### src/rtl/pc_sequencer_if.sv
// Fetch / redirect / status bundle between the PC sequencer and the
// surrounding core (instruction memory and the execute datapath).
interface pc_sequencer_if;
    // Instruction-memory fetch handshake
    logic        imem_req;
    logic [31:0] imem_addr;
    logic        imem_ready;
    // Execute-side handshake and redirects
    logic        instr_valid;
    logic        stall;
    logic        branch_taken;
    logic [31:0] branch_target;
    logic        jump;
    logic [31:0] jump_target;
    logic        halt;
    logic        resume;
    // Status
    logic [31:0] pc;
    logic [31:0] pc_plus4;
    logic        misalign_trap;
    logic [31:0] retire_count;
    logic [1:0]  state;

    // Sequencer side
    modport master (
        output imem_req, imem_addr, instr_valid, pc, pc_plus4,
               misalign_trap, retire_count, state,
        input  imem_ready, stall, branch_taken, branch_target,
               jump, jump_target, halt, resume
    );

    // Core / memory side
    modport slave (
        input  imem_req, imem_addr, instr_valid, pc, pc_plus4,
               misalign_trap, retire_count, state,
        output imem_ready, stall, branch_taken, branch_target,
               jump, jump_target, halt, resume
    );
endinterface

### src/rtl/pc_sequencer.sv
// Program-counter sequencer: owns the PC, drives the fetch handshake,
// selects the next PC at retire (jump > branch > pc+4, misaligned
// redirects go to TRAP_VEC) and counts retired instructions.
module pc_sequencer #(
    parameter logic [31:0] RESET_PC = 32'h0000_0000,
    parameter logic [31:0] TRAP_VEC = 32'h0000_0100
) (
    input logic            clk,
    input logic            reset,
    pc_sequencer_if.master bus
);

    typedef enum logic [1:0] {
        IDLE   = 2'd0,
        FETCH  = 2'd1,
        EXEC   = 2'd2,
        HALTED = 2'd3
    } state_t;

    state_t      r_state;
    logic [31:0] r_pc;
    logic [31:0] r_retire_count;
    logic        r_misalign_trap;

    logic [31:0] w_pc_plus4;
    logic [31:0] w_redirect_target;
    logic [31:0] w_next_pc;
    logic        w_redirect;
    logic        w_misaligned;
    logic        w_retire;

    assign w_pc_plus4 = r_pc + 32'd4;
    assign w_retire   = (r_state == EXEC) && !bus.stall;

    // Next-PC selection: jump wins over branch; a misaligned redirect target diverts to the trap vector
    always_comb begin
        w_redirect        = bus.jump | bus.branch_taken;
        w_redirect_target = bus.jump ? bus.jump_target : bus.branch_target;
        w_misaligned      = w_redirect && (w_redirect_target[1:0] != 2'b00);
        if (w_misaligned) begin
            w_next_pc = TRAP_VEC;
        end else if (w_redirect) begin
            w_next_pc = w_redirect_target;
        end else begin
            w_next_pc = w_pc_plus4;
        end
    end

    // Sequencer FSM with PC, retire counter and trap pulse registers
    always_ff @(posedge clk or posedge reset) begin
        if (reset) begin
            r_state         <= IDLE;
            r_pc            <= RESET_PC;
            r_retire_count  <= '0;
            r_misalign_trap <= 1'b0;
        end else begin
            // Trap pulse lasts only the cycle right after the retiring instruction
            r_misalign_trap <= w_retire && w_misaligned;
            case (r_state)
                IDLE: begin
                    r_state <= FETCH;
                end
                FETCH: begin
                    if (bus.imem_ready) begin
                        r_state <= EXEC;
                    end
                end
                EXEC: begin
                    if (!bus.stall) begin
                        r_pc           <= w_next_pc;
                        r_retire_count <= r_retire_count + 32'd1;
                        r_state        <= bus.halt ? HALTED : FETCH;
                    end
                end
                HALTED: begin
                    if (bus.resume) begin
                        r_state <= FETCH;
                    end
                end
                default: begin
                    r_state <= IDLE;
                end
            endcase
        end
    end

    // Handshake outputs decode the registered state so reset drops imem_req without a clock edge
    assign bus.imem_req      = (r_state == FETCH);
    assign bus.instr_valid   = (r_state == EXEC);
    assign bus.imem_addr     = r_pc;
    assign bus.pc            = r_pc;
    assign bus.pc_plus4      = w_pc_plus4;
    assign bus.misalign_trap = r_misalign_trap;
    assign bus.retire_count  = r_retire_count;
    assign bus.state         = r_state;

endmodule

### src/flat_wrapper.sv
// flat-port wrapper written by rule: the top's interface ports become plain ports
module pc_sequencer_flat 
#(
    parameter logic [31:0] RESET_PC = 32'h0000_0000,
    parameter logic [31:0] TRAP_VEC = 32'h0000_0100
)
  (clk, reset, bus_imem_req, bus_imem_addr, bus_instr_valid, bus_pc, bus_pc_plus4, bus_misalign_trap, bus_retire_count, bus_state, bus_imem_ready, bus_stall, bus_branch_taken, bus_branch_target, bus_jump, bus_jump_target, bus_halt, bus_resume);
  pc_sequencer_if bus_i ();
  input logic clk;
  input logic reset;
  output wire logic [$bits(bus_i.imem_req)-1:0] bus_imem_req;
  output wire logic [$bits(bus_i.imem_addr)-1:0] bus_imem_addr;
  output wire logic [$bits(bus_i.instr_valid)-1:0] bus_instr_valid;
  output wire logic [$bits(bus_i.pc)-1:0] bus_pc;
  output wire logic [$bits(bus_i.pc_plus4)-1:0] bus_pc_plus4;
  output wire logic [$bits(bus_i.misalign_trap)-1:0] bus_misalign_trap;
  output wire logic [$bits(bus_i.retire_count)-1:0] bus_retire_count;
  output wire logic [$bits(bus_i.state)-1:0] bus_state;
  input wire logic [$bits(bus_i.imem_ready)-1:0] bus_imem_ready;
  input wire logic [$bits(bus_i.stall)-1:0] bus_stall;
  input wire logic [$bits(bus_i.branch_taken)-1:0] bus_branch_taken;
  input wire logic [$bits(bus_i.branch_target)-1:0] bus_branch_target;
  input wire logic [$bits(bus_i.jump)-1:0] bus_jump;
  input wire logic [$bits(bus_i.jump_target)-1:0] bus_jump_target;
  input wire logic [$bits(bus_i.halt)-1:0] bus_halt;
  input wire logic [$bits(bus_i.resume)-1:0] bus_resume;
  assign bus_imem_req = bus_i.imem_req;
  assign bus_imem_addr = bus_i.imem_addr;
  assign bus_instr_valid = bus_i.instr_valid;
  assign bus_pc = bus_i.pc;
  assign bus_pc_plus4 = bus_i.pc_plus4;
  assign bus_misalign_trap = bus_i.misalign_trap;
  assign bus_retire_count = bus_i.retire_count;
  assign bus_state = bus_i.state;
  assign bus_i.imem_ready = bus_imem_ready;
  assign bus_i.stall = bus_stall;
  assign bus_i.branch_taken = bus_branch_taken;
  assign bus_i.branch_target = bus_branch_target;
  assign bus_i.jump = bus_jump;
  assign bus_i.jump_target = bus_jump_target;
  assign bus_i.halt = bus_halt;
  assign bus_i.resume = bus_resume;
  pc_sequencer #(.RESET_PC(RESET_PC), .TRAP_VEC(TRAP_VEC)) u_core (.clk(clk), .reset(reset), .bus(bus_i));
endmodule
### config.mk
export PLATFORM = asap7
export DESIGN_NAME = pc_sequencer_flat
export DESIGN_NICKNAME = d
export VERILOG_FILES = /design/src/rtl/pc_sequencer_if.sv /design/src/rtl/pc_sequencer.sv /design/src/flat_wrapper.sv
export SDC_FILE = /design/constraint.sdc
export NUM_CORES = 1
export LEC_CHECK = 0
export CORE_ASPECT_RATIO = 0.6
export CORE_MARGIN = 2
export CORE_UTILIZATION = 61
export CORNER = WC
export CTS_CLUSTER_DIAMETER = 30
export DETAILED_ROUTE_END_ITERATION = 7
export DONT_BUFFER_PORTS = 1
export HOLD_SLACK_MARGIN = 6.0
export PLACE_DENSITY = 0.81
export SLEW_MARGIN = 20
export SYNTH_ARGS = -nofsm -noshare
export SYNTH_HDL_FRONTEND = slang
export SYNTH_SLANG_ARGS = --single-unit
### constraint.sdc
# times in ps, capacitances in fF
create_clock -name clk -period 1155 [get_ports clk]
set_input_delay 115.5 -clock clk [delete_from_list [all_inputs] [get_ports clk]]
set_output_delay 115.5 -clock clk [all_outputs]
set_load 10 [all_outputs]
==> summary.md, run 1 <==
| Metric | Value |
|---|---|
| Post_cts resized | `0` |
| H-tree levels | `3` |
| DRC viols | `0` |
| CTS Buffer Depth | `2` |
| Mapped cell area | `66.9 sq um` |
| Clock Latency Late Sink | `91 ps` |
| Max Fclk | `roughly 1.2 GHz` |
| WL final | `1750 um` |
| Die Y | `12.1 um` |
| # nets final | `628` |
| 1st-pass router iterations | `4` |
| Area growth syn-to-layout | `5.71%` |
| Initial DRC count | `around 210` |
| Arrival @ worst endpoint | `718 ps` |
| Placed cells | `around 600` |
| Area of the core | `105 sq um` |
| Total gr overflow | `0` |
| CP max FO | `13` |
| Non-Filler Instances | `619` |
| Worst r2r src | `u_core.bus.imem_addr[2]$_DFFE_PP0P_` |
| Worst Hold Class | `input pin to asynchronous set/reset pin` |
| Synth unique cells | `32` |
| Largest net degree at the start of global routing | `between 40 and 50` |
| Finished Cell Area | `70.8 sq um` |
| Synthesized flop and latch total | `65` |
| Worst Max-Slew Pin Slew | `~240 ps` |
| Clk_skew | `approximately 6.4 ps` |
| Syn Area/Cell | `about 0.13 sq um` |
| Port Buffers | `0` |
| DR WL M4 | `about 350 um` |
| Dpl cell area | `69.2 sq um` |
| Overall power | `323 uW` |
| Slew Limit Fails | `0` |
| Min Tclk post-route | `834 ps` |
| Hpwl dp | `~1400 um` |
| CTS tree | `done` |
| Vias/cell | `8.17` |
| Rel. slew slack | `around a quarter` |
| Setup_tns | `0 ps` |
| CP max stage delay | `approximately 180 ps` |
| Wire length of the first global-routing pass | `2560 um` |
| CTS clk-pin slew, worst paths | `36 ps` |
| Vias in the first global route | `between 4000 and 5000` |
| M3 wire length | `694 um` |
| Fin. Hold Viols | `0` |
| Critical Path Start Type | `flop` |
| Top layer used by detailed routing | `M5` |
| CTS sink cnt | `65` |
| Io pins | `205` |
| Die area | `212 sq um` |
| Die width | `~18 um` |
| # Max-Cap Violations | `0` |
| Crit path buffers/inverters | `0` |
| Mapped Cells | `510` |
| Worst vdd ir | `0.00133 V` |
| # setup viols final | `0` |
| Via count | `5057` |
| Global Route Usage Sum | `9.50%` |
| Yosys top cell area share | `36.8%` |
| Gpl congestion | `roughly 0.59` |
| Leakage Power | `0.645 uW` |
| Power per cell area | `4560 nW/um^2` |
| CP Cell Sequence | `OR5x1 > OR4x1 > OR3x1 > XNOR2x2` |
| Slowest stage cell, crit path | `DFFASRHQNx1` |
| Status | `completed` |
| # rows | `29` |
| Fill cells | `526` |
| Fin crit share | `72.2%` |
| M2 wire length | `583 um` |
| Crit end category | `output port` |
| RSZ-0062 raised after global routing | `false` |
| Sequential share of the synthesized area | `36.8%` |
| Crit path required time | `1040 ps` |
| Area contributors post-synth | `DFFASRHQNx1 37%, XNOR2x2 12%, BUFx2 6.9%` |
| Cell family with most CP delay | `simple AND/OR/NAND/NOR gates` |
| Antenna diode count | `0` |
| Share of layout cells above drive strength 1 | `28.3%` |
| DR WL/cell | `2.83 um` |
| Yosys Warn Count | `1` |
| Root Driver | `BUFx4` |
| Worst setup path start | `u_core.bus.imem_addr[2]$_DFFE_PP0P_` |
| Routed Antenna Nets | `0` |
| Worst Setup Path Type | `flop to output port` |
| Yosys top cell by area | `DFFASRHQNx1` |
| Initial Util | `63.6%` |
| CTS buffer count | `9` |
-- cells in the final DEF (no fill, tap or decap), drive strengths merged --
cell type / Yosys / final
OR4: 25 / 25
OA211: 6 / 6
OR5: 9 / 9
OA21: 5 / 5
AOI21: 2 / 2
OAI21: 13 / 13
OAI22: 1 / 1
INV: 72 / 78
TIEHI: 1 / 65
BUF: 64 / 40
AND3: 10 / 10
AO221: 5 / 5
NOR3: 2 / 2
OR3: 39 / 39
AND4: 1 / 1
XNOR2: 51 / 51
TIELO: 1 / 6
AO222: 3 / 3
AND2: 27 / 27
XOR2: 1 / 1
AOI22: 3 / 3
NAND2: 7 / 7
AND5: 1 / 1
NOR2: 11 / 11
OR2: 16 / 16
DFFASRHQN: 65 / 65
AO22: 24 / 24
AO33: 2 / 2
AO21: 35 / 35
AO32: 8 / 8
-- cells by family (layout without fill, tap and decap cells) --
group | Yosys count | count (layout) | share of synthesized area (%)
other | 2 | 71 | 0.131
flip-flops | 65 | 65 | 36.8
AND/OR/NAND/NOR | 148 | 148 | 20.6
buffers and inverters | 136 | 118 | 11.7
AO/OA/AOI/OAI | 107 | 107 | 18.3
XOR/XNOR | 52 | 52 | 12.5
-- Yosys cell counts --
library cell	count
OR5x1	9
AND2x2	27
NAND2x1	7
AO22x1	24
TIELOx1	1
AND4x1	1
OA21x2	5
OAI22x1	1
NOR2x1	11
OA211x2	6
AO221x1	5
INVx1	72
AOI22x1	3
XNOR2x2	48
AND3x1	10
AO33x2	2
AND5x1	1
DFFASRHQNx1	65
AOI21x1	2
OAI21x1	13
XOR2x2	1
BUFx2	63
BUFx3	1
OR2x2	16
AO21x1	35
TIEHIx1	1
OR3x1	39
AO222x2	3
AO32x1	8
XNOR2x1	3
OR4x1	25
NOR3x1	2
-- registers in the layout (all words and copies together), names as in the netlist --
signal,cells
u_core.bus.misalign_trap,1
u_core.bus.state,2
u_core.bus.retire_count,32
u_core.bus.imem_addr,30
-- worst paths after layout --
path,to,slack (ps),cells past startpoint
max,bus_pc_plus4[22],321,4
min,u_core.bus.retire_count[5]$_DFFE_PP0P_,30,1
max reg2reg,u_core.bus.imem_addr[21]$_DFFE_PP0P_,492,5
min reg2reg,u_core.bus.imem_addr[23]$_DFFE_PP0P_,111,1
max in group asynchronous,u_core.bus.imem_addr[22]$_DFFE_PP0P_,934,2
min in group clk,u_core.bus.state[0]$_DFFE_PP0P_,34,2
-- what timing repair did --
action | CTS | global route
hold buffers | 0 | 1
endpoints found under the setup margin | 0 | 0
hold endpoints to repair | 0 | 1
setup buffers | 0 | 0
-- report_power, final --
part,internal [uW],leakage (uW),switching [uW]
Combinational,42.8,0.470,163
Sequential,63.5,0.151,19.0
Clock,13.8,0.0243,20.2
Total,120,0.645,202
-- stage by stage --
stage                     utilization (%)  setup slack [ps]  hold slack [ps]
after floorplan                         -               504             99.3
final                                67.2               321             30.4
after detailed placement             65.7               431              109
after CTS                            67.1               328             7.94
after global routing                 67.2               309             28.6
after global placement               65.7               436              107
-- per-layer routing --
layer	up-vias	track usage (%)
M1	1727	-
M2	2661	21.3
M3	544	15.7
M4	125	6.74
M5	0	3.50
M6	0	0
M7	-	0
-- layout make-up --
type | count | area [sq um] | share of cell area (%)
inverter | 72 | 3.24 | 4.57
sequential | 65 | 24.6 | 34.8
tap | 58 | 1.69 | 2.39
multi-input combinational | 307 | 34.4 | 48.6
clock buffer | 10 | 0.991 | 1.40
clock inverter | 6 | 0.525 | 0.742
tie | 71 | 3.11 | 4.39
timing repair buffer | 30 | 2.19 | 3.09
No activity file was read; power rests on OpenSTA's default activity.
==> inputs of run 2 (changes only) <==
ABC_AREA = 1   (was default)
clock period = 820 ps   (was 1155 ps; I/O delays follow)
==> run 2 against run 1 <==
- global-route usage increased by 0.27 points
- core utilization is 0.23 points lower
- setup slack lost 190 ps
- clock power increased by 67%
==> summary.md, run 2 <==
| Metric | Value |
|---|---|
| M2 wire length | `~650 um` |
| Area growth syn-to-layout | `7.21%` |
| Most frequent CP cell | `NOR2x2` |
| Sequential share of the synthesized area | `between 30% and 40%` |
| Sequential power share | `between 20% and 30%` |
| Internal power | `between 150 and 200 uW` |
| Hpwl dp | `1540 um` |
| Crit end category | `output port` |
| CP Cell Sequence | `NOR2x2 > NAND2x2 > NOR2x2 > NAND2x2 > NOR2x2 > XOR2x2` |
| Syn Area/Cell | `0.131 sq um` |
| Post-synth ARST share | `100%` |
| Die Y | `between 10 and 15 um` |
| CTS Buffer Depth | `2` |
| Worst setup path start | `u_core.bus.imem_addr[2]$_DFFE_PP0P_` |
| DR WL M4 | `between 300 and 400 um` |
| Critical Path Start Type | `flop` |
| Gpl congestion | `0.586` |
| Die area | `228 sq um` |
| Arrival @ worst endpoint | `611 ps` |
| Total gr overflow | `0` |
| Hold path start | `bus_branch_target[13]` |
| Power per cell area | `approximately 5700 nW/um^2` |
| Clock Latency Late Sink | `92 ps` |
| Global Route Usage Sum | `9.77%` |
| RSZ-0062 raised after global routing | `false` |
| Largest net degree at the start of global routing | `44` |
| Synthesized flop and latch total | `65` |
| Crit path buffers/inverters | `0` |
| CTS clk-pin slew, worst paths | `roughly 36 ps` |
| Max Fclk | `approximately 1.4 GHz` |
| Cell family with most CP delay | `simple AND/OR/NAND/NOR gates` |
| Slowest stage cell, crit path | `DFFASRHQNx1` |
| Top layer used by detailed routing | `M5` |
| CTS sink cnt | `between 60 and 70` |
| Routed Antenna Nets | `0` |
| # Max-Cap Violations | `0` |
| WL final | `about 1900 um` |
| DR WL/cell | `2.69 um` |
| M3 wire length | `732 um` |
| Vias in the first global route | `4791` |
| WP depth | `6` |
| Die width | `18.2 um` |
| # setup viols final | `0` |
| Mapped cell area | `74.0 sq um` |
| CTS tree | `done` |
| Worst vdd ir | `0.00157 V` |
| # nets final | `about 700` |
| Initial Util | `a little over three fifths` |
| Commonest non-fill, non-tap cell in the layout | `INVx1` |
| Setup_tns | `0 ps` |
| Area contributors post-synth | `DFFASRHQNx1 33%, XOR2x2 11%, NOR2x1 7.6%` |
| Main synth FF type | `DFFASRHQNx1` |
| Comb power frac | `62.6%` |
| # Post-CTS Setup Buffers | `0` |
| Mapped Cells | `563` |
| Fin. Hold Viols | `0` |
| H-tree levels | `3` |
| Switch share | `between 60% and 70%` |
| WHS Path Cells | `3` |
| Count leader, synth | `INVx1` |
| Share of layout cells above drive strength 1 | `between 20% and 30%` |
| DRC viols | `0` |
| Initial DRC count | `94` |
| CTS buffer count | `9` |
| Root Driver | `BUFx4` |
| Worst Setup Path Type | `flop to output port` |
| R2r worst-path depth | `7` |
| Via count | `5239` |
| Yosys top cell area share | `33.3%` |
| Synth unique cells | `35` |
| Vias/cell | `7.55` |
| Wire length of the first global-routing pass | `2760 um` |
| CP max FO | `5` |
| Status | `completed` |
| CP max stage delay | `187 ps` |
| Final hold slack | `18.8 ps` |
| Most frequent cells in the layout | `74 x INVx1, 65 x DFFASRHQNx1, 65 x TIEHIx1` |
| Port Buffers | `0` |
| # rows | `31` |
| Io pins | `205` |
| Post_cts resized | `0` |
| Clk_skew | `6.85 ps` |
| Psw | `283 uW` |
| Worst r2r src | `u_core.bus.state[1]$_DFFE_PP0P_` |
| Leakage Power | `0.759 uW` |
| Max reg flops | `32` |
| Yosys top cell by area | `DFFASRHQNx1` |
| Synth cell count leaders | `75 x INVx1, 65 x DFFASRHQNx1, 64 x NOR2x1` |
| Min Tclk post-route | `slightly below 700 ps` |
| Fin crit share | `84.5%` |
| Worst Max-Slew Pin Slew | `231 ps` |
| Crit path required time | `738 ps` |
| Clock share of power | `12.5%` |
| Antenna diode count | `0` |
| Slew Limit Fails | `0` |
| Area of the core | `around 120 sq um` |
| Yosys Warn Count | `1` |
| Worst Hold Class | `input pin to flop` |
| 1st-pass router iterations | `4` |
| Rel. slew slack | `27.7%` |
run 2: cell types whose count changed after synthesis, moves of 24 or more:
cell	previous run	this run
NOR2x1	11	64
XOR2x2	1	52
XNOR2x2	48	0
NAND2x1	7	44
OR3x1	39	2
AOI21x1	2	26
run 2: layout make-up:
type,count,area (sq um)
Inverter,84,3.94
Sequential cell,65,24.6
Tie cell,71,3.11
Clock inverter,3,0.248
Multi-Input combinational cell,359,41.2
Fill cell,651,39.1
Timing Repair Buffer,37,2.78
Clock buffer,13,1.57
Tap cell,62,1.81
run 2: final timing paths:
path                                                                end  slack (ps)
worst min register to register   u_core.bus.retire_count[8]$_DFFE_PP0P_          94
worst max register to register      u_core.bus.imem_addr[8]$_DFFE_PP0P_         207
worst min-delay path               u_core.bus.imem_addr[13]$_DFFE_PP0P_          19
worst max-delay path                                   bus_pc_plus4[27]         127
min in group asynchronous       u_core.bus.retire_count[31]$_DFFE_PP0P_          28
max in group asynchronous          u_core.bus.imem_addr[10]$_DFFE_PP0P_         592
run 2: kinds of logic after synthesis:
group / Yosys count / synth area share, %
and+or+nand+nor: 187 / 25.4
buffers and inverters: 137 / 10.9
AOI/OAI and AO/OA: 120 / 19.0
DFF: 65 / 33.3
xor gates and xnor gates: 52 / 11.3
other: 2 / 0.118
run 2: power groups by stage:
stage               Sequential (uW)  Clock [uW]  Combinational, uW
finish                          113        56.8                284
global route                    114        59.7                292
CTS                             113        56.9                285
detailed placement              114           0                285
global placement                113           0                283
floorplan                       110           0                273
run 2: routing by layer:
metal | up-vias | GRT usage [%]
M7 | - | 0
M6 | 0 | 0
M5 | 0 | 3.13
M4 | 135 | 6.61
M3 | 518 | 16.8
M2 | 2762 | 21.8
M1 | 1824 | -
run 2: timing repair:
| item | CTS | global route |
|---|---|---|
| hold buffers | 2 | 0 |
| hold endpoints to repair | 8 | 0 |
| endpoints found under the setup margin | 0 | 0 |
run 2: worst reg2reg max path: stages, from the launching register on:
cell and delay [ps]:
DFFASRHQNx1 112, INVx2 61, AND3x4 89, INVx3 67, NOR2x2 55, INVx2 110
NOR2x1 54, AOI22x1 32
run 2: through the flow:
step                      worst slack (ps)  instances  cell area (sq um)  util (%)  power, uW
after floorplan                        266        632               77.0         -        383
after global placement                 233        674               77.1      65.1        396
after detailed placement               217        674               77.1      65.1        399
after CTS                              126        692               79.1      66.8        454
after global routing                   105        694               79.3      67.0        466
final                                  127        694               79.3      67.0        453
